Note: the PDK is modified. The flow below ran on IHP SG13G2 with a modified .lib file, in which the cells' delays, pin capacitances and power were randomly rescaled. The results are therefore not those of the original IHP SG13G2. The other PDK files (.lef, .gds, wire RC) are unchanged.

==> src/rtl/cray_float_pkg.sv <==
`default_nettype none
// ============================================================================
//  Module      : cray_float_pkg
//  Description : Shared definitions for the scalar-to-address conversion
//                path: Cray float field positions, exponent bias, conversion
//                mode encodings and the converter FSM state type.
//  Revision    : 1.0  initial release
// ============================================================================
package cray_float_pkg;

   // Field positions inside a 64-bit S-register float word
   localparam int SIGN_BIT = 63;
   localparam int EXP_MSB  = 62;
   localparam int EXP_LSB  = 48;
   localparam int COEF_MSB = 47;
   localparam int COEF_LSB = 0;

   localparam logic [14:0] EXP_BIAS = 15'o40000;

   // Conversion modes
   localparam logic [1:0] S2A_TRUNC    = 2'b00;
   localparam logic [1:0] S2A_FIX_WRAP = 2'b01;
   localparam logic [1:0] S2A_FIX_SAT  = 2'b10;
   localparam logic [1:0] S2A_EXP      = 2'b11;

   typedef enum logic [1:0] {
      ST_IDLE   = 2'd0,
      ST_SHIFT  = 2'd1,
      ST_FINISH = 2'd2
   } s2a_state_t;

   // Unbiased exponent as a 16-bit signed value
   function automatic logic signed [15:0] unbias_exp(input logic [14:0] exp_field);
      return $signed({1'b0, exp_field}) - $signed({1'b0, EXP_BIAS});
   endfunction

endpackage
`default_nettype wire

==> src/rtl/s2a_iter_shifter.sv <==
`default_nettype none
// ============================================================================
//  Module      : s2a_iter_shifter
//  Description : Iterative right shifter used to denormalize the coefficient.
//                Shifts by at most SHIFT_STEP bits per step cycle until the
//                remaining count is exhausted.
//  Ports       : clk, rst_n     clock / async active-low reset
//                i_load         load i_data and shift count i_sh
//                i_data [47:0]  coefficient to denormalize
//                i_sh   [5:0]   total right-shift amount
//                i_step         perform one shift step
//                o_low  [23:0]  low 24 bits of the shift register
//                o_done         the current step empties the remaining count
//  Revision    : 1.0  initial release
// ============================================================================
module s2a_iter_shifter #(
   parameter int SHIFT_STEP = 8
) (
   input  logic        clk,
   input  logic        rst_n,
   input  logic        i_load,
   input  logic [47:0] i_data,
   input  logic [5:0]  i_sh,
   input  logic        i_step,
   output logic [23:0] o_low,
   output logic        o_done
);

   localparam logic [5:0] c_STEP = 6'(SHIFT_STEP);

   logic [47:0] r_data;
   logic [5:0]  r_rem;
   logic [5:0]  w_amt;

   assign w_amt  = (r_rem < c_STEP) ? r_rem : c_STEP;
   // Asserted during the final step so the FSM leaves SHIFT without an
   // extra idle cycle.
   assign o_done = (r_rem <= c_STEP);
   assign o_low  = r_data[23:0];

   always_ff @(posedge clk or negedge rst_n) begin
      if (!rst_n) begin
         r_data <= '0;
         r_rem  <= '0;
      end else if (i_load) begin
         r_data <= i_data;
         r_rem  <= i_sh;
      end else if (i_step) begin
         r_data <= r_data >> w_amt;
         r_rem  <= r_rem - w_amt;
      end
   end

endmodule
`default_nettype wire

==> src/rtl/s_to_a_fix_conv.sv <==
`default_nettype none
// ============================================================================
//  Module      : s_to_a_fix_conv
//  Description : Scalar-to-address conversion. Converts a 64-bit Cray float
//                S word into a 24-bit A value: raw truncation, float-to-fix
//                (wrap or saturate on overflow) or unbiased exponent.
//  Ports       : clk, rst_n          clock / async active-low reset
//                i_start             request strobe (accepted when !o_busy)
//                i_mode [1:0]        conversion mode
//                i_sj   [63:0]       operand
//                o_busy              conversion in progress
//                o_valid             one-cycle result pulse
//                o_result [23:0]     result, held until next o_valid
//                o_ovf               magnitude not representable in 24b
//                o_range_err         exponent field out of normal range
//  Revision    : 1.0  initial release
// ============================================================================
module s_to_a_fix_conv
   import cray_float_pkg::*;
#(
   parameter int SHIFT_STEP = 8
) (
   input  logic        clk,
   input  logic        rst_n,
   input  logic        i_start,
   input  logic [1:0]  i_mode,
   input  logic [63:0] i_sj,
   output logic        o_busy,
   output logic        o_valid,
   output logic [23:0] o_result,
   output logic        o_ovf,
   output logic        o_range_err
);

   s2a_state_t         r_state;
   logic               r_sign;
   logic [1:0]         r_mode;
   logic signed [15:0] r_e;
   logic               r_coef_zero;
   logic               r_rerr_pend;
   logic               r_busy;
   logic               r_valid;
   logic [23:0]        r_result;
   logic               r_ovf;
   logic               r_range_err;

   logic [14:0]        w_exp;
   logic [47:0]        w_coef;
   logic signed [15:0] w_e;
   logic               w_accept;
   logic               w_is_fix;
   logic               w_go_shift;
   logic [5:0]         w_sh;
   logic               w_rerr;
   logic [23:0]        w_low;
   logic               w_sh_done;
   logic [23:0]        w_mag;
   logic [23:0]        w_result;
   logic               w_ovf;

   assign w_exp    = i_sj[EXP_MSB:EXP_LSB];
   assign w_coef   = i_sj[COEF_MSB:COEF_LSB];
   assign w_e      = unbias_exp(w_exp);
   assign w_accept = i_start && !r_busy && (r_state == ST_IDLE);
   assign w_is_fix = (i_mode == S2A_FIX_WRAP) || (i_mode == S2A_FIX_SAT);
   assign w_go_shift = w_is_fix && (w_e >= 16'sd1) && (w_e <= 16'sd23);
   // Only meaningful for 1 <= e <= 23, where 48-e fits in 6 bits, so the
   // low bits of e are sufficient.
   assign w_sh   = w_go_shift ? (6'd48 - w_e[5:0]) : 6'd0;
   assign w_rerr = ((w_exp[14:13] == 2'b11) || (w_exp[14:13] == 2'b00)) && (i_sj != 64'd0);

   s2a_iter_shifter #(
      .SHIFT_STEP (SHIFT_STEP)
   ) u_shifter (
      .clk    (clk),
      .rst_n  (rst_n),
      .i_load (w_accept),
      .i_data (w_coef),
      .i_sh   (w_sh),
      .i_step (r_state == ST_SHIFT),
      .o_low  (w_low),
      .o_done (w_sh_done)
   );

   // Result formation from the captured operand and the shifted coefficient.
   // For 1 <= e <= 23 the shifted magnitude is below 2^23.
   always_comb begin
      w_result = '0;
      w_ovf    = 1'b0;
      w_mag    = {1'b0, w_low[22:0]};
      case (r_mode)
         S2A_TRUNC: w_result = w_low;
         S2A_EXP:   w_result = {{8{r_e[15]}}, r_e};
         default: begin
            if (!r_coef_zero && (r_e >= 16'sd24)) begin
               w_ovf = 1'b1;
               if (r_mode == S2A_FIX_SAT)
                  w_result = r_sign ? 24'h800000 : 24'h7FFFFF;
            end else if (!r_coef_zero && (r_e >= 16'sd1)) begin
               w_result = r_sign ? -w_mag : w_mag;
            end
         end
      endcase
   end

   always_ff @(posedge clk or negedge rst_n) begin
      if (!rst_n) begin
         r_state     <= ST_IDLE;
         r_sign      <= 1'b0;
         r_mode      <= S2A_TRUNC;
         r_e         <= '0;
         r_coef_zero <= 1'b0;
         r_rerr_pend <= 1'b0;
         r_busy      <= 1'b0;
         r_valid     <= 1'b0;
         r_result    <= '0;
         r_ovf       <= 1'b0;
         r_range_err <= 1'b0;
      end else begin
         r_valid <= 1'b0;
         case (r_state)
            ST_IDLE: begin
               // Busy stays up through the o_valid cycle, so a start in
               // that cycle is ignored.
               if (r_valid)
                  r_busy <= 1'b0;
               if (w_accept) begin
                  r_busy      <= 1'b1;
                  r_sign      <= i_sj[SIGN_BIT];
                  r_mode      <= i_mode;
                  r_e         <= w_e;
                  r_coef_zero <= (w_coef == 48'd0);
                  r_rerr_pend <= w_rerr;
                  r_state     <= w_go_shift ? ST_SHIFT : ST_FINISH;
               end
            end
            ST_SHIFT: begin
               if (w_sh_done)
                  r_state <= ST_FINISH;
            end
            ST_FINISH: begin
               r_valid     <= 1'b1;
               r_result    <= w_result;
               r_ovf       <= w_ovf;
               r_range_err <= r_rerr_pend;
               r_state     <= ST_IDLE;
            end
            default: r_state <= ST_IDLE;
         endcase
      end
   end

   assign o_busy      = r_busy;
   assign o_valid     = r_valid;
   assign o_result    = r_result;
   assign o_ovf       = r_ovf;
   assign o_range_err = r_range_err;

endmodule
`default_nettype wire

==> config.mk <==
export PLATFORM = ihp-sg13g2
export DESIGN_NAME = s_to_a_fix_conv
export DESIGN_NICKNAME = d
export VERILOG_FILES = /design/src/rtl/cray_float_pkg.sv /design/src/rtl/s2a_iter_shifter.sv /design/src/rtl/s_to_a_fix_conv.sv
export SDC_FILE = /design/constraint.sdc
export NUM_CORES = 1
export LEC_CHECK = 0
export BUFFER_PORTS_ARGS = -buffer_cell sg13g2_buf_2
export CAP_MARGIN = 20
export CORE_MARGIN = 17
export CORE_UTILIZATION = 45
export CTS_CLUSTER_DIAMETER = 30
export CTS_CLUSTER_SIZE = 4
export DETAILED_ROUTE_END_ITERATION = 8
export LIB_FILES = /design/modified/sg13g2_stdcell_typ_1p20V_25C.lib
export PLACE_DENSITY_LB_ADDON = 0.25
export SLEW_MARGIN = 5
export SYNTH_ARGS = -nofsm -noshare
export SYNTH_HDL_FRONTEND = slang
export SYNTH_SLANG_ARGS = --single-unit
==> constraint.sdc <==
create_clock -name clk -period 2.38 [get_ports clk]
set_input_delay 0.119 -clock clk [delete_from_list [all_inputs] [get_ports clk]]
set_output_delay 0.119 -clock clk [all_outputs]
set_load 0.05 [all_outputs]
==> ihp-sg13g2_excerpts/config.mk <==
# Some lines of ihp-sg13g2/config.mk
# The design's config.mk overrides what is set with ?=.
export DONT_USE_CELLS += \
sg13g2_lgcp_1 \
sg13g2_sighold \
sg13g2_slgcp_1 \
sg13g2_dfrbp_2
export IO_PLACER_V ?= Metal2
export IO_PLACER_H ?= Metal3
export CORE_MARGIN ?= 17.5
export PLACE_DENSITY ?= 0.65
export MIN_ROUTING_LAYER    ?= Metal2
export MAX_ROUTING_LAYER    ?= Metal5
==> ihp-sg13g2_excerpts/tech.lef <==
# Some lines of ihp-sg13g2/lef/sg13g2_tech.lef
LAYER Metal1
  TYPE ROUTING ;
  DIRECTION HORIZONTAL ;
  PITCH 0.42 ;
  WIDTH 0.16 ;
END Metal1
LAYER Metal2
  TYPE ROUTING ;
  DIRECTION VERTICAL ;
  PITCH 0.48 ;
  WIDTH 0.20 ;
END Metal2
LAYER Metal3
  TYPE ROUTING ;
  DIRECTION HORIZONTAL ;
  PITCH 0.42 ;
  WIDTH 0.20 ;
END Metal3
LAYER Metal4
  TYPE ROUTING ;
  DIRECTION VERTICAL ;
  PITCH 0.48 ;
  WIDTH 0.20 ;
END Metal4
LAYER Metal5
  TYPE ROUTING ;
  DIRECTION HORIZONTAL ;
  PITCH 0.42 ;
  WIDTH 0.20 ;
END Metal5
# Some lines of ihp-sg13g2/lef/sg13g2_stdcell.lef
SITE CoreSite
  CLASS CORE ;
  SIZE 0.48 BY 3.78 ;
END CoreSite
==> ihp-sg13g2_excerpts/setRC.tcl <==
# Some lines of ihp-sg13g2/setRC.tcl
# Resistance in kohm and capacitance in pF, per um of wire. Final timing uses extracted values instead.
set_layer_rc -layer Metal2 -resistance 2.53519E-03 -capacitance 1.69121E-04
set_layer_rc -layer Metal3 -resistance 1.54329E-03 -capacitance 1.82832E-04
set_layer_rc -layer Metal4 -resistance 6.31424E-04 -capacitance 1.66454E-04
set_layer_rc -layer Metal5 -resistance 6.84051E-04 -capacitance 8.57431E-05
set_wire_rc -signal -resistance 2.07259E-03 -capacitance 1.73072E-04
set_wire_rc -clock -resistance 2.48603E-03 -capacitance 1.44812E-04
==> ihp-sg13g2_excerpts/modified/cells.lib <==
/* modified .lib (not the original values) */
/* Excerpt of the modified library that the flow read. It holds, for a selection of cell families,
   the type with the most instances after synthesis of the first run. Some cells of the worst setup
   path after synthesis of the first run are included. Delay tables are given for some arcs of that
   path, cut to the rows and columns near its slews and loads. Where several tables fit an arc's
   edges, the slowest sets its delay; tables that set no delay on this path are left out. Further
   tables are examples, with their first few index points only. Everything else is left out. */
/* /design/modified/sg13g2_stdcell_typ_1p20V_25C.lib (modified) */
library (sg13g2_stdcell_typ_1p20V_25C) {
  delay_model : table_lookup;
  capacitive_load_unit (1,pf);
  leakage_power_unit : "1pW";
  time_unit : "1ns";
  voltage_unit : "1V";
  input_threshold_pct_fall : 50;
  input_threshold_pct_rise : 50;
  nom_voltage : 1.2;
  output_threshold_pct_fall : 50;
  output_threshold_pct_rise : 50;
  slew_lower_threshold_pct_fall : 20;
  slew_lower_threshold_pct_rise : 20;
  slew_upper_threshold_pct_fall : 80;
  slew_upper_threshold_pct_rise : 80;
  power_lut_template (POWER_7x7ds1) {
    variable_1 : input_transition_time;
    variable_2 : total_output_net_capacitance;
  }
  lu_table_template (TIMING_DELAY_7x7ds1) {
    variable_1 : input_net_transition;
    variable_2 : total_output_net_capacitance;
  }
  power_lut_template (passive_POWER_7x1ds1) {
    variable_1 : input_transition_time;
  }
  cell (sg13g2_a22oi_1) {
    area : 10.8486;
    cell_leakage_power : 140.254;
    pin (Y) {
      direction : "output";
      function : "!((A1*A2)+(B1*B2))";
      max_capacitance : 0.3;
      timing () {
        related_pin : "A2";
        timing_sense : negative_unate;
        timing_type : combinational;
        when : "(A1 * B1)";
        cell_rise (TIMING_DELAY_7x7ds1) {
          index_1 ("0.0186, 0.0966");
          index_2 ("0.001, 0.0234");
          values ( \
            "0.0552523, 0.172953", \
            "0.0822935, 0.203356" \
          );
        }
      }
    }
    pin (A1) {
      direction : "input";
      capacitance : 0.002576;
    }
    pin (A2) {
      direction : "input";
      capacitance : 0.00256942;
    }
    pin (B1) {
      direction : "input";
      capacitance : 0.00252143;
    }
    pin (B2) {
      direction : "input";
      capacitance : 0.00250277;
    }
  }
  cell (sg13g2_and2_1) {
    area : 9.072;
    cell_leakage_power : 130.73;
    pin (X) {
      direction : "output";
      function : "(A*B)";
      max_capacitance : 0.3;
      timing () {
        related_pin : "A";
        timing_sense : positive_unate;
        timing_type : combinational;
        cell_rise (TIMING_DELAY_7x7ds1) {
          index_1 ("0.0186, 0.0966");
          index_2 ("0.001, 0.0234");
          values ( \
            "0.078231, 0.159397", \
            "0.116215, 0.198529" \
          );
        }
      }
    }
    pin (A) {
      direction : "input";
      capacitance : 0.00190692;
    }
    pin (B) {
      direction : "input";
      capacitance : 0.00190209;
    }
  }
  cell (sg13g2_buf_1) {
    area : 7.2576;
    cell_leakage_power : 125.761;
    pin (X) {
      direction : "output";
      function : "A";
      max_capacitance : 0.3;
    }
    pin (A) {
      direction : "input";
      capacitance : 0.00183335;
    }
  }
  cell (sg13g2_buf_2) {
    area : 9.072;
    pin (X) {
      direction : "output";
      function : "A";
      max_capacitance : 0.6;
      timing () {
        related_pin : "A";
        timing_sense : positive_unate;
        timing_type : combinational;
        cell_rise (TIMING_DELAY_7x7ds1) {
          index_1 ("0.0186, 0.0966, 0.174");
          index_2 ("0.001, 0.0468");
          values ( \
            "0.0779349, 0.175421", \
            "0.129977, 0.228965", \
            "0.163649, 0.264696" \
          );
        }
      }
    }
    pin (A) {
      direction : "input";
      capacitance : 0.0021216;
    }
  }
  cell (sg13g2_dfrbpq_1) {
    area : 48.9888;
    cell_leakage_power : 622.83;
    pin (Q) {
      direction : "output";
      function : "IQ";
      max_capacitance : 0.3;
      timing () {
        related_pin : "CLK";
        timing_sense : non_unate;
        timing_type : rising_edge;
        cell_rise (TIMING_DELAY_7x7ds1) {
          index_1 ("0.0186, 0.0966");
          index_2 ("0.001, 0.0234");
          values ( \
            "0.156312, 0.221556", \
            "0.193883, 0.259702" \
          );
        }
      }
    }
    pin (CLK) {
      direction : "input";
      capacitance : 0.00191108;
      internal_power () {
        rise_power (passive_POWER_7x1ds1) {
          index_1 ("0.0186, 0.0966");
          values ( \
            "0.0100526, 0.00970106" \
          );
        }
      }
    }
    pin (D) {
      direction : "input";
      capacitance : 0.000979538;
    }
    pin (RESET_B) {
      direction : "input";
      capacitance : 0.0035098;
    }
    ff (IQ,IQN) {
      clear : "RESET_B'";
      clocked_on : "CLK";
      next_state : "D";
    }
  }
  cell (sg13g2_inv_1) {
    area : 5.4432;
    cell_leakage_power : 61.7431;
    pin (Y) {
      direction : "output";
      function : "!(A)";
      max_capacitance : 0.3;
      timing () {
        related_pin : "A";
        timing_sense : negative_unate;
        timing_type : combinational;
        cell_rise (TIMING_DELAY_7x7ds1) {
          index_1 ("0.0186, 0.0966, 0.174");
          index_2 ("0.001, 0.0234, 0.039");
          values ( \
            "0.0213873, 0.0882928, 0.133262", \
            "0.0414267, 0.132474, 0.179236", \
            "0.0514377, 0.167471, 0.219686" \
          );
        }
      }
    }
    pin (A) {
      direction : "input";
      capacitance : 0.0028101;
    }
  }
  cell (sg13g2_mux2_1) {
    area : 18.144;
    cell_leakage_power : 261.119;
    pin (X) {
      direction : "output";
      function : "(!S*A0)+(S*A1)";
      max_capacitance : 0.3;
      internal_power () {
        related_pin : "S";
        rise_power (POWER_7x7ds1) {
          index_1 ("0.0186, 0.0966, 0.174");
          index_2 ("0.001, 0.0234");
          values ( \
            "0.00953061, 0.00993024", \
            "0.0094347, 0.00981407", \
            "0.00940194, 0.00970697" \
          );
        }
      }
    }
    pin (A0) {
      direction : "input";
      capacitance : 0.00225225;
    }
    pin (A1) {
      direction : "input";
      capacitance : 0.00233653;
    }
    pin (S) {
      direction : "input";
      capacitance : 0.00409075;
    }
  }
  cell (sg13g2_mux4_1) {
    area : 38.1024;
    pin (X) {
      direction : "output";
      function : "(A0*(!S0*!S1))+(A1*(S0*!S1))+(A2*(!S0*S1))+(A3*(S0*S1))";
      max_capacitance : 0.3;
      timing () {
        related_pin : "S0";
        timing_sense : negative_unate;
        timing_type : combinational;
        when : "(A2 * !A3 * S1)";
        cell_fall (TIMING_DELAY_7x7ds1) {
          index_1 ("0.0186, 0.0966, 0.174");
          index_2 ("0.001, 0.0234");
          values ( \
            "0.237699, 0.33645", \
            "0.286002, 0.384582", \
            "0.316816, 0.415288" \
          );
        }
      }
    }
    pin (A0) {
      direction : "input";
      capacitance : 0.00225374;
    }
    pin (A1) {
      direction : "input";
      capacitance : 0.00223539;
    }
    pin (A2) {
      direction : "input";
      capacitance : 0.00225265;
    }
    pin (A3) {
      direction : "input";
      capacitance : 0.00230268;
    }
    pin (S0) {
      direction : "input";
      capacitance : 0.00668151;
    }
    pin (S1) {
      direction : "input";
      capacitance : 0.00406462;
    }
  }
  cell (sg13g2_nand2_1) {
    area : 7.2576;
    cell_leakage_power : 90.1826;
    pin (Y) {
      direction : "output";
      function : "!(A*B)";
      max_capacitance : 0.3;
    }
    pin (A) {
      direction : "input";
      capacitance : 0.0024819;
    }
    pin (B) {
      direction : "input";
      capacitance : 0.00256118;
    }
  }
  cell (sg13g2_nand3_1) {
    area : 9.072;
    pin (Y) {
      direction : "output";
      function : "!(A*B*C)";
      max_capacitance : 0.3;
      timing () {
        related_pin : "C";
        timing_sense : negative_unate;
        timing_type : combinational;
        cell_fall (TIMING_DELAY_7x7ds1) {
          index_1 ("0.0186, 0.0966");
          index_2 ("0.001, 0.0234, 0.039");
          values ( \
            "0.0788685, 0.265668, 0.393911", \
            "0.114392, 0.308793, 0.437724" \
          );
        }
      }
    }
    pin (A) {
      direction : "input";
      capacitance : 0.0024766;
    }
    pin (B) {
      direction : "input";
      capacitance : 0.00258816;
    }
    pin (C) {
      direction : "input";
      capacitance : 0.00256209;
    }
  }
  cell (sg13g2_nor2_1) {
    area : 7.2576;
    cell_leakage_power : 111.117;
    pin (Y) {
      direction : "output";
      function : "!(A+B)";
      max_capacitance : 0.3;
    }
    pin (A) {
      direction : "input";
      capacitance : 0.00252376;
    }
    pin (B) {
      direction : "input";
      capacitance : 0.00242282;
    }
  }
  cell (sg13g2_nor3_2) {
    area : 16.3296;
    pin (Y) {
      direction : "output";
      function : "!(A+B+C)";
      max_capacitance : 0.6;
      timing () {
        related_pin : "A";
        timing_sense : negative_unate;
        timing_type : combinational;
        cell_fall (TIMING_DELAY_7x7ds1) {
          index_1 ("0.0186, 0.0966");
          index_2 ("0.001, 0.0468, 0.078");
          values ( \
            "0.0236452, 0.0729673, 0.104522", \
            "0.0509522, 0.115445, 0.148933" \
          );
        }
      }
    }
    pin (A) {
      direction : "input";
      capacitance : 0.00478054;
    }
    pin (B) {
      direction : "input";
      capacitance : 0.00477399;
    }
    pin (C) {
      direction : "input";
      capacitance : 0.00462464;
    }
  }
  cell (sg13g2_o21ai_1) {
    area : 9.072;
    cell_leakage_power : 83.5824;
    pin (Y) {
      direction : "output";
      function : "!((A1+A2)*B1)";
      max_capacitance : 0.3;
      timing () {
        related_pin : "A1";
        timing_sense : negative_unate;
        timing_type : combinational;
        cell_rise (TIMING_DELAY_7x7ds1) {
          index_1 ("0.0186, 0.0966");
          index_2 ("0.001, 0.0234, 0.039");
          values ( \
            "0.0888992, 0.297424, 0.440209", \
            "0.126813, 0.340523, 0.483684" \
          );
        }
      }
      internal_power () {
        related_pin : "B1";
        rise_power (POWER_7x7ds1) {
          index_1 ("0.0186, 0.0966");
          index_2 ("0.001, 0.0234, 0.039");
          values ( \
            "0.00153626, 0.00200214, 0.00199522", \
            "0.00139714, 0.00178803, 0.00182338" \
          );
        }
      }
    }
    pin (A1) {
      direction : "input";
      capacitance : 0.00300068;
    }
    pin (A2) {
      direction : "input";
      capacitance : 0.00297313;
    }
    pin (B1) {
      direction : "input";
      capacitance : 0.00285657;
    }
  }
  cell (sg13g2_or2_1) {
    area : 9.072;
    cell_leakage_power : 73.5328;
    pin (X) {
      direction : "output";
      function : "(A+B)";
      max_capacitance : 0.3;
      timing () {
        related_pin : "A";
        timing_sense : positive_unate;
        timing_type : combinational;
        cell_rise (TIMING_DELAY_7x7ds1) {
          index_1 ("0.0186, 0.0966");
          index_2 ("0.001, 0.0234, 0.039");
          values ( \
            "0.0552394, 0.119894, 0.162459", \
            "0.0916598, 0.156827, 0.199444" \
          );
        }
      }
    }
    pin (A) {
      direction : "input";
      capacitance : 0.00170344;
    }
    pin (B) {
      direction : "input";
      capacitance : 0.00158501;
    }
  }
  cell (sg13g2_xor2_1) {
    area : 14.5152;
    cell_leakage_power : 138.613;
    pin (X) {
      direction : "output";
      function : "(A^B)";
      max_capacitance : 0.3;
      timing () {
        related_pin : "A";
        timing_sense : non_unate;
        timing_type : combinational;
        cell_rise (TIMING_DELAY_7x7ds1) {
          index_1 ("0.0186, 0.0966, 0.174");
          index_2 ("0.001, 0.0234, 0.039");
          values ( \
            "0.0828039, 0.26884, 0.396257", \
            "0.123149, 0.315511, 0.443342", \
            "0.147838, 0.354798, 0.483699" \
          );
        }
      }
    }
    pin (A) {
      direction : "input";
      capacitance : 0.00505584;
    }
    pin (B) {
      direction : "input";
      capacitance : 0.00451934;
    }
  }
}
(results with the modified .lib)
# == Cells and area after synthesis of the first run, for the excerpt's cell types ==
# synth_cell_usage
cell_type,count,area_um2
dfrbpq_1,104,5094.8
mux2_1,103,1868.8
nand2_1,93,675.0
o21ai_1,87,789.3
buf_1,79,573.4
nand3_1,64,580.6
a22oi_1,63,683.5
nor2_1,45,326.6
buf_2,29,263.1
inv_1,26,141.5
xor2_1,17,246.8
and2_1,17,154.2
mux4_1,16,609.6
or2_1,11,99.8
nor3_2,2,32.7
other types (20),206,2434.9
total,962,14574.5

# == Cell delays on the worst setup path before layout of the first run ==
# Ideal clock, no wire load.
# synth_path_start
path_kind,register to register
launch_clock_arrival_ns,0.0000
# synth_path_arcs
cell_type,arc,edge_in_out,input_slew_ns,fanout,load_pF,cell_delay_ns,out_arrival_ns
dfrbpq_1,CLK to Q,rise to rise,0.0000,1,0.0022,0.1507,0.1507
buf_2,A to X,rise to rise,0.0216,6,0.0168,0.1137,0.2644
nor3_2,A to Y,rise to fall,0.0637,4,0.0102,0.0512,0.3156
nand2_1,B to Y,fall to rise,0.0358,1,0.0022,0.0492,0.3648
buf_2,A to X,rise to rise,0.0356,4,0.0135,0.1160,0.4807
buf_4,A to X,rise to rise,0.0554,10,0.0403,0.1708,0.6515
buf_4,A to X,rise to rise,0.0799,10,0.0444,0.1938,0.8453
mux4_1,S0 to X,rise to fall,0.0861,1,0.0025,0.2862,1.1315
a22oi_1,A2 to Y,fall to rise,0.0455,1,0.0027,0.0734,1.2049
nand3_1,C to Y,rise to fall,0.0642,1,0.0010,0.0995,1.3044
# synth_capture
t_arrival_ns,1.3044
t_required_ns,2.2489
path_slack_ns,0.9444

(results with the modified .lib)
==> results.cfg, run 1 <==
[timing]
timing.max_slew.rel_slack_pct = 79.4
hold-worst-slack_ns = 0.0115
fin_tns_setup_ns = 0
maxSlewViolCount = 0
worst-slew-pin-transition_ns = 0.518
timing.final.setup_violations = 0
layout_worst_path_cycle_share_pct = 85.2
timing.fmax_mhz = 493
drv_fanout = 1
finalHoldViolCount = 0
period_minus_slack_ns = 2.03
worst_clock_skew_ns = 0.00653
unrepaired_setup_endpoints_after_global_routing = no

[final_layout]
design_area_um2 = 17100
fill_cells = 1817
final-seq-area_um2 = 5090
multi_input_comb_area_um2 = 8200
finalCoreUtilization_pct = 53.5
fin_nets = 1217
drive_gt1_share_pct = 11.3
areaGrowthSynthToFinish_pct = 17.2
antenna_cells_inserted = 0

[synthesis]
postSynthCellCount = 962
synth.avg_cell_area_um2 = 15.2
synth_area_um2 = 14600
synth.net_count = 1031
synth_warnings = 1
synth_top_area_share_pct = 35.0
synth_seq_area_share_pct = 35.0
ys_ff_latch = 104
ys.flop_type = sg13g2_dfrbpq_1
yosys.area.top_type = sg13g2_dfrbpq_1
synth_commonest_cells = sg13g2_dfrbpq_1, sg13g2_mux2_1, sg13g2_nand2_1, sg13g2_o21ai_1, sg13g2_buf_1
post-synth-top-count-cell = sg13g2_dfrbpq_1
biggest_area_contributors_in_the_synthesized_netlist = sg13g2_dfrbpq_1, sg13g2_mux2_1, sg13g2_o21ai_1
yosys.cell_types.count = 35

[power_and_ir_drop]
max-vdd-ir-drop_v = 0.0208
total_power_mw = 7.69
power_frac_clock_pct = 15.1
power_switching_share_pct = 34.8
comb_power_share_pct = 37.5
internal-power_mw = 5.01
p_switching_mw = 2.68
p_seq_share_pct = 47.4
power_per_cell_area_nw_per_um2 = 450
static_leakage_nw = 953

[global_route]
antenna_violations_before_repair = 0
number_of_global_route_vias_before_repair = 8331
largest_net_degree_at_the_start_of_global_routing = 17
globalRouteTotalUtil_pct = 11.1
grt_first_pass_wirelength_um = 58400
grt_overflow = 0

[floorplanning]
taps = 0
design.core.area_um2 = 31900
floorplan.die.height_um = 214
full_die_area_um2 = 45800
ios = 97
starting_density_of_the_core_pct = 45.7
fp-row-count = 47
dieWidth_um = 214

[cts]
cts_inserted_buffers = 17
clockBufferDepth = 2
numClockSinks = 104
cts_root_buffer = sg13g2_buf_8
path_clk_slew_ns = 0.04
cts_tree = done
h_tree_levels = 4
worst_skew_pair.late_latency_ns = 0.41
cts.repair_timing.setup_buffer_count = 0

[routing]
viasPerCell = 7.09
drt_first_iter_violations = 637
drt-wirelength-per-cell_um = 33.1
drcViolationCount = 0
detailed_route_wire_length_um = 38200
via_count = 8180
number_of_iterations_in_the_first_detailed_routing_pass = 5
final_antenna_net_count = 0

[placed_design]
place.gp.congestion = 0.545
dp_hpwl_um = 29700
io_buffers = 96
placedInstanceArea_um2 = 15300

[critical_path]
worst_r2r_startpoint = r_mode[1]
startpoint_types = flop
reg2reg_setup_slack_ns = 0.35
worst_r2r_endpoint = o_result[13]
arrival_ns = 2.31
critical_path.max_fanout = 8
timing.critical_path.to_type = flop
criticalPathCategory = flop to flop
worst-r2r-cell-count = 5
worstPathRequired_ns = 2.67

[worst_hold_path]
holdPathEnd = r_e[0]
holdCritStartpoint = i_sj[48]
hold_path.class = primary input to flop
holdPathStages = 3

[job]
drv.max_cap_violation_count = 0

[run_status]
run_status = finished with violations
failed_checks = fanout limit
[worst max-delay path by stage]
stage	from	endpoint	slack, ns	depth (start not counted)
2_1_floorplan	u_shifter.r_rem[4]	u_shifter.r_data[12]	0.94	9
3_3_place_gp	r_mode[1]	o_result[13]	0.43	5
3_5_place_dp	u_shifter.r_rem[4]	u_shifter.r_data[24]	0.43	8
4_1_cts	r_mode[1]	o_result[13]	0.40	5
5_1_grt	r_mode[1]	o_result[13]	0.19	5
6_report	r_mode[1]	o_result[13]	0.35	5
[worst max-delay path, stage by stage (launching register included)]
cell	delay, ns
sg13g2_dfrbpq_1	0.27
sg13g2_xor2_1	0.41
sg13g2_nand4_1	0.59
sg13g2_buf_1	0.31
sg13g2_o21ai_1	0.18
sg13g2_mux2_1	0.14
[sequential cells by signal (all words and copies together), names as in the netlist, 2 cells and up]
signal            count
r_state               2
r_mode                2
u_shifter.r_rem       6
u_shifter.r_data     48
r_e                  15
o_result             24
[through the flow]
stage,worst slack (ns),std cells
6_report,0.353,1154
4_1_cts,0.401,1153
3_3_place_gp,0.428,1073
2_1_floorplan,0.944,962
3_5_place_dp,0.429,1073
5_1_grt,0.194,1154
[cells in the final DEF, fill, tap and decap left out, types with 4 or more instances in the layout]
master	n
sg13g2_mux4_1	16
sg13g2_dfrbpq_1	104
sg13g2_or3_1	7
sg13g2_or2_1	11
sg13g2_a21o_1	9
sg13g2_nor4_1	23
sg13g2_and4_1	5
sg13g2_mux2_1	103
sg13g2_nor2b_1	8
sg13g2_nand3_1	64
sg13g2_buf_2	108
sg13g2_nand3b_1	4
sg13g2_dlygate4sd3_1	56
sg13g2_nor2_1	45
sg13g2_or4_1	4
sg13g2_nor3_1	17
sg13g2_a221oi_1	31
sg13g2_o21ai_1	87
sg13g2_and3_1	6
sg13g2_a22oi_1	63
sg13g2_buf_1	137
sg13g2_inv_1	26
sg13g2_buf_16	16
sg13g2_nand4_1	17
sg13g2_nand2_1	93
sg13g2_xnor2_1	5
sg13g2_a21oi_1	30
sg13g2_xor2_1	17
sg13g2_nand2b_1	19
sg13g2_and2_1	17
[what timing repair did]
action | 4_1_cts | 5_1_grt
hold endpoints to repair | 56 | 2
hold buffers | 55 | 1
resized for setup | 0 | 0
[metal layers]
layer / vias up / GRT usage [%] / wire length [um]
Metal1: 3967 / - / -
Metal4: 8 / 0.791 / 2190
Metal3: 304 / 17.2 / 16600
Metal5: - / 0 / 24
Metal2: 3901 / 27.7 / 19400
[final cells by class]
cell class / count / area share, %
multi-input combinational: 706 / 48.0
inverter: 26 / 0.829
clock buffer: 25 / 4.81
timing repair buffer: 293 / 16.5
sequential: 104 / 29.8
[power by group through the flow]
stage | clock, mW | sequential [mW] | combinational (mW)
after floorplan | 0 | 3.59 | 2.00
after global placement | 0 | 3.66 | 2.79
after detailed placement | 0 | 3.66 | 2.80
after CTS | 1.18 | 3.64 | 2.85
after global routing | 1.25 | 3.72 | 3.16
final | 1.16 | 3.64 | 2.89
[cells by family (layout without fill, tap and decap cells)]
| kind of cell | after synthesis | count (layout) | share of synthesized area, % |
|---|---|---|---|
| AOI/OAI and AO/OA | 220 | 220 | 15.8 |
| xor gates and xnor gates | 22 | 22 | 2.19 |
| buffers and inverters | 152 | 344 | 8.78 |
| DFF | 104 | 104 | 35.0 |
| muxes | 119 | 119 | 17.0 |
| and+or+nand+nor | 345 | 345 | 21.2 |
No activity file was read; power rests on OpenSTA's default activity.
==> run 2: changes to the inputs <==
--- a/config.mk
+++ b/config.mk
@@ -9,6 +9,7 @@
 export CAP_MARGIN = 20
 export CORE_MARGIN = 17
 export CORE_UTILIZATION = 45
+export CTS_BUF_LIST = sg13g2_buf_4 sg13g2_buf_8
 export CTS_CLUSTER_DIAMETER = 30
 export CTS_CLUSTER_SIZE = 4
 export DETAILED_ROUTE_END_ITERATION = 8
==> constraint.sdc (replaced) <==
create_clock -name clk -period 2.3 [get_ports clk]
set_input_delay 0.115 -clock clk [delete_from_list [all_inputs] [get_ports clk]]
set_output_delay 0.115 -clock clk [all_outputs]
set_load 0.05 [all_outputs]
(results with the modified .lib)
==> results.cfg, run 2 (same netlist as run 1, synthesis figures left out) <==
[critical_path]
arrival_ns = 2.13
worst-r2r-cell-count = 8
critical_path_cell_list = nor3_2 -> nand2_1 -> buf_2 -> buf_1 -> buf_1 -> mux2_1 -> a22oi_1 -> nand3_1
critical_path.max_fanout = 8
timing.critical_path.to_type = flop
critical-path-top-delay-family = buffers and inverters
startpoint_types = flop
timing.critical_path.depth = 8
crit_path_max_incr_delay_ns = 0.28
critPathMostFrequentCell = sg13g2_buf_1
criticalPathCategory = flop to flop
critical-path-slowest-cell = sg13g2_nand2_1
worstPathRequired_ns = 2.49
combined_buffer_and_inverter_count_along_the_critical_path = 3

[placed_design]
placedInstanceArea_um2 = 15400
io_buffers = 96
place.gp.congestion = 0.545
placed_cells_incl_taps = 1078
dp_hpwl_um = 29700

[routing]
final_antenna_net_count = 0
viasPerCell = 7.21
number_of_iterations_in_the_first_detailed_routing_pass = 5
drt_first_iter_violations = 741
drcViolationCount = 0
detailed_route_wire_length_um = 37300
drt-wirelength-per-cell_um = 33.8
via_count = 7962

[timing]
period_minus_slack_ns = 1.94
worst-slew-pin-transition_ns = 0.455
drv_fanout = 1
worst_clock_skew_ns = 0.00693
timing.final.setup_violations = 0
timing.fmax_mhz = 515
layout_worst_path_cycle_share_pct = 84.5
fin_tns_setup_ns = 0
maxSlewViolCount = 0
finalHoldViolCount = 0
unrepaired_setup_endpoints_after_global_routing = no
timing.max_slew.rel_slack_pct = 81.9
hold-worst-slack_ns = 0.0311

[final_layout]
design_area_um2 = 15900
finalCoreUtilization_pct = 49.7
register_containing_the_most_flip_flops_in_the_final_layout = u_shifter.r_data
finish.cell_count_without_fillers = 1105
drive_gt1_share_pct = 11.5
most_frequent_standard_cell_in_the_layout_excluding_fill_and_tap_cells = sg13g2_buf_1
largest_register_ffs = 48
areaGrowthSynthToFinish_pct = 8.82
mostFrequentLayoutCells = sg13g2_buf_1, sg13g2_buf_2, sg13g2_dfrbpq_1
antenna_cells_inserted = 0
fin_nets = 1168

[cts]
path_clk_slew_ns = 0.05
cts_root_buffer = sg13g2_buf_8
numClockSinks = 104
worst_skew_pair.late_latency_ns = 0.32
cts_tree = done
cts_inserted_buffers = 17
cts.repair_timing.setup_buffer_count = 0
clockBufferDepth = 2
cts.repair.resized = 0
hold_buffers = 2
h_tree_levels = 4

[floorplanning]
floorplan.die.height_um = 214
design.core.area_um2 = 31900
full_die_area_um2 = 45800
starting_density_of_the_core_pct = 45.7
fp-row-count = 47
taps = 0
dieWidth_um = 214
ios = 97

[global_route]
grt_overflow = 0
number_of_global_route_vias_before_repair = 7955
antenna_violations_before_repair = 0
globalRouteTotalUtil_pct = 10.8
largest_net_degree_at_the_start_of_global_routing = 17
grt_first_pass_wirelength_um = 56600

[job]
drv.max_cap_violation_count = 0

[run_status]
run_status = finished with violations
failed_checks = fanout limit

[power_and_ir_drop]
power_per_cell_area_nw_per_um2 = 471
static_leakage_nw = 980
max-vdd-ir-drop_v = 0.0143

[worst_hold_path]
hold_path.class = primary input to flop
holdPathStages = 3
## run 2: changes by cell type in the layout (fill, tap and decap cells not counted)
| cell | change |
|---|---|
| sg13g2_inv_1 | +8 |
| sg13g2_buf_16 | -16 |
| sg13g2_buf_8 | +16 |
| sg13g2_buf_2 | -3 |
| sg13g2_dlygate4sd3_1 | -54 |
## run 2: per-layer routing
metal   wire [um]  GRT usage (%)
Metal2      18200           26.3
Metal4       2530          0.472
Metal5         50              0
Metal3      16600           17.4
## run 2: cell type report
class | instances | area (um2)
Clock inverter | 8 | 43.5
Inverter | 26 | 142
Fill cell | 1914 | 16000
Multi-Input combinational cell | 706 | 8200
Sequential cell | 104 | 5090
Timing Repair Buffer | 244 | 1980
Clock buffer | 17 | 401
## run 2: path summary, 6_finish.rpt
kind,start,slack [ns],endpoint
max,u_shifter.r_rem[4],0.36,u_shifter.r_data[18]
min,i_sj[44],0.03,u_shifter.r_data[44]
max reg2reg,u_shifter.r_rem[4],0.36,u_shifter.r_data[18]
min reg2reg,o_result[15],0.28,o_result[15]
max in group asynchronous,rst_n,1.36,u_shifter.r_data[15]
min in group asynchronous,rst_n,0.29,r_e[14]
## run 2: power by group
group | total, mW | internal [mW] | switching, mW
logic | 2.97 | 1.23 | 1.73
clock network | 0.751 | 0.365 | 0.385
registers | 3.75 | 3.19 | 0.564
total | 7.47 | 4.78 | 2.68
## run 2: worst reg2reg max path, delay by kind of cell (launching register included)
family / cells / stage delay (ns)
compound gates: 1 / 0.07
buf+inv: 3 / 0.73
flops: 1 / 0.23
mux: 1 / 0.18
simple gates: 3 / 0.61
## run 2: stage by stage
stage	setup WS [ns]	total power, mW
floorplan	0.864	5.79
global placement	0.533	6.67
detailed placement	0.424	6.69
CTS	0.418	7.44
global route	0.203	7.90
finish	0.357	7.47
==> run 3: changes to the inputs <==
--- a/config.mk
+++ b/config.mk
@@ -5,6 +5,7 @@
 export SDC_FILE = /design/constraint.sdc
 export NUM_CORES = 1
 export LEC_CHECK = 0
+export ABC_AREA = 1
 export BUFFER_PORTS_ARGS = -buffer_cell sg13g2_buf_2
 export CAP_MARGIN = 20
 export CORE_MARGIN = 17
==> constraint.sdc (replaced) <==
create_clock -name clk -period 1.77 [get_ports clk]
set_input_delay 0.0885 -clock clk [delete_from_list [all_inputs] [get_ports clk]]
set_output_delay 0.0885 -clock clk [all_outputs]
set_load 0.05 [all_outputs]
(results with the modified .lib)
==> results.cfg, run 3 <==
[floorplanning]
taps = 0
fp-row-count = 46
dieWidth_um = 214
ios = 97
starting_density_of_the_core_pct = 46.6
full_die_area_um2 = 45600
design.core.area_um2 = 31100
floorplan.die.height_um = 214

[power_and_ir_drop]
total_power_mw = 10.4
p_seq_share_pct = 46.6
p_switching_mw = 4.21
max-vdd-ir-drop_v = 0.0116
power_per_cell_area_nw_per_um2 = 613
power_switching_share_pct = 40.4
internal-power_mw = 6.23
comb_power_share_pct = 44.0
power_frac_clock_pct = 9.4
static_leakage_nw = 897

[cts]
worst_skew_pair.late_latency_ns = 0.33
h_tree_levels = 4
path_clk_slew_ns = 0.05
cts_tree = done
clockBufferDepth = 2
cts_root_buffer = sg13g2_buf_8
cts_inserted_buffers = 17
numClockSinks = 104

[final_layout]
areaGrowthSynthToFinish_pct = 17.5
mostFrequentLayoutCells = sg13g2_nor2_1, sg13g2_inv_1, sg13g2_a21oi_1
antenna_cells_inserted = 0
fill_cells = 1883
most_frequent_standard_cell_in_the_layout_excluding_fill_and_tap_cells = sg13g2_nor2_1
largest_register_ffs = 48
drive_gt1_share_pct = 16.4
fin_nets = 1454
finalCoreUtilization_pct = 54.7
register_containing_the_most_flip_flops_in_the_final_layout = u_shifter.r_data

[worst_hold_path]
holdPathStages = 3
hold_path.class = primary input to flop
holdCritStartpoint = i_sj[51]
holdPathEnd = r_e[3]

[routing]
detailed_route_wire_length_um = 35400
via_count = 8424
wl_metal3_um = 17000
drt_first_iter_violations = 502
route.metal4.wl_um = 1270
viasPerCell = 6.06
drcViolationCount = 0
drt-metal2-wl_um = 17200
final_antenna_net_count = 0
topRoutingLayerUsed = Metal4
drt-wirelength-per-cell_um = 25.5
number_of_iterations_in_the_first_detailed_routing_pass = 5

[timing]
maxSlewViolCount = 0
worst_clock_skew_ns = 0.0162
drv_fanout = 1
timing.max_slew.rel_slack_pct = 85.6
worst-slew-pin-transition_ns = 0.361
layout_worst_path_cycle_share_pct = 96.2
timing.final.setup_violations = 0
finalHoldViolCount = 0
period_minus_slack_ns = 1.70
unrepaired_setup_endpoints_after_global_routing = yes
timing.fmax_mhz = 588

[synthesis]
yosys.area.top_type = sg13g2_dfrbpq_1
synth_top_area_share_pct = 35.1
biggest_area_contributors_in_the_synthesized_netlist = sg13g2_dfrbpq_1, sg13g2_nor2_1, sg13g2_a21oi_1
synth_commonest_cells = sg13g2_nor2_1, sg13g2_inv_1, sg13g2_a21oi_1, sg13g2_dfrbpq_1, sg13g2_nor2b_1
postSynthCellCount = 1156
yosys.cell_types.count = 34
synth.net_count = 1225
synth_area_um2 = 14500
synth_seq_area_share_pct = 35.1
ys_ff_latch = 104
ys.flop_type = sg13g2_dfrbpq_1
post-synth-top-count-cell = sg13g2_nor2_1
synth.avg_cell_area_um2 = 12.5
synth_warnings = 1

[critical_path]
worst_r2r_endpoint = u_shifter.r_data[14]
arrival_ns = 1.91
worst-r2r-cell-count = 13
startpoint_types = flop
reg2reg_setup_slack_ns = 0.07
critical_path.max_fanout = 6
worstPathRequired_ns = 1.98
timing.critical_path.to_type = flop
worst_r2r_startpoint = u_shifter.r_rem[4]
criticalPathCategory = flop to flop

[job]
drv.max_cap_violation_count = 0

[run_status]
run_status = finished with violations
failed_checks = fanout limit

[placed_design]
io_buffers = 96
place.gp.congestion = 0.500
dp_hpwl_um = 28300

[global_route]
grt_overflow = 0
antenna_violations_before_repair = 0
largest_net_degree_at_the_start_of_global_routing = 17
number_of_global_route_vias_before_repair = 8525
globalRouteTotalUtil_pct = 10.2
grt_first_pass_wirelength_um = 54400
-- run 3: cell types whose count changed after synthesis, moves of 16 or more --
cell / before / now
sg13g2_nor2_1: 45 / 296
sg13g2_nor2b_1: 8 / 56
sg13g2_mux2_1: 103 / 14
sg13g2_o21ai_1: 87 / 10
sg13g2_buf_1: 79 / 39
sg13g2_xor2_1: 17 / 1
sg13g2_nand3_1: 64 / 1
sg13g2_a21oi_2: 0 / 31
sg13g2_nand2b_1: 19 / 0
sg13g2_and2_1: 17 / 1
sg13g2_nand2_1: 93 / 17
sg13g2_a21oi_1: 30 / 176
sg13g2_inv_1: 26 / 187
sg13g2_mux4_1: 16 / 0
-- run 3: per-layer routing --
layer   track usage [%]  vias up
Metal2             23.0     3893
Metal1                -     4351
Metal4            0.184        0
Metal3             18.2      180
Metal5                0        -
-- run 3: critical path, cell delays in order, from the launching register on --
cell and delay [ns]:
sg13g2_dfrbpq_2 0.21, sg13g2_nor2_2 0.08, sg13g2_nand2_2 0.14, sg13g2_nor2b_2 0.15, sg13g2_buf_8 0.19, sg13g2_buf_8 0.12
sg13g2_nor2_1 0.03, sg13g2_a21oi_1 0.11, sg13g2_mux2_1 0.24, sg13g2_nor2_1 0.08, sg13g2_nor3_2 0.08, sg13g2_nor2_1 0.04
sg13g2_a221oi_1 0.07, sg13g2_inv_1 0.04
-- run 3: cells by family after synthesis --
family	synth area share [%]
AND/OR/NAND/NOR	25.1
AO/OA/AOI/OAI	22.8
buffers and inverters	14.0
flip-flops	35.1
multiplexers	1.89
XOR/XNOR	1.00
-- run 3: repair_timing --
item | CTS | global route
hold endpoints to repair | 44 | 1
gates resized for setup | 0 | 62
hold buffers | 43 | 1
setup buffers | 0 | 3
setup endpoints to repair | 0 | 43
-- run 3: through the flow --
stage / cells / TNS (ns) / hold slack (ns) / cell area, um2 / setup slack (ns)
6_report: 1391 / 0 / 0.0262 / 17000 / 0.0679
5_1_grt: 1391 / -0.251 / 0.00272 / 17000 / -0.0472
4_1_cts: 1387 / 0 / 0.00108 / 16600 / 0.0183
3_5_place_dp: 1319 / 0 / 0.277 / 15500 / 0.0242
3_3_place_gp: 1319 / 0 / 0.278 / 15500 / 0.0953
2_1_floorplan: 1156 / 0 / 0.185 / 14500 / 0.290
-- run 3: final cells by class --
cell class	count	area (um2)	area share (%)
Clock buffer	17	401	2.35
Clock inverter	8	43.5	0.256
Inverter	192	1060	6.22
Multi-Input combinational cell	779	7480	43.9
Sequential cell	104	5100	29.9
Timing Repair Buffer	291	2960	17.4
-- run 3: power by group through the flow --
stage | Sequential (mW) | Combinational, mW | Clock (mW)
2_1_floorplan | 5.06 | 2.78 | 0
3_3_place_gp | 4.89 | 4.39 | 0
3_5_place_dp | 4.89 | 4.42 | 0
4_1_cts | 4.86 | 4.49 | 1.02
5_1_grt | 4.97 | 5.15 | 1.10
6_report | 4.87 | 4.59 | 0.983
-- run 3: worst max path at each step --
stage	slack, ns	end	from
5_1_grt	-0.05	u_shifter.r_data[3]	u_shifter.r_rem[3]
3_3_place_gp	0.1	r_rerr_pend	i_sj[30]
6_report	0.07	u_shifter.r_data[14]	u_shifter.r_rem[4]
3_5_place_dp	0.02	u_shifter.r_data[13]	u_shifter.r_rem[4]
4_1_cts	0.02	u_shifter.r_data[13]	u_shifter.r_rem[4]
2_1_floorplan	0.29	u_shifter.r_data[37]	u_shifter.r_rem[4]
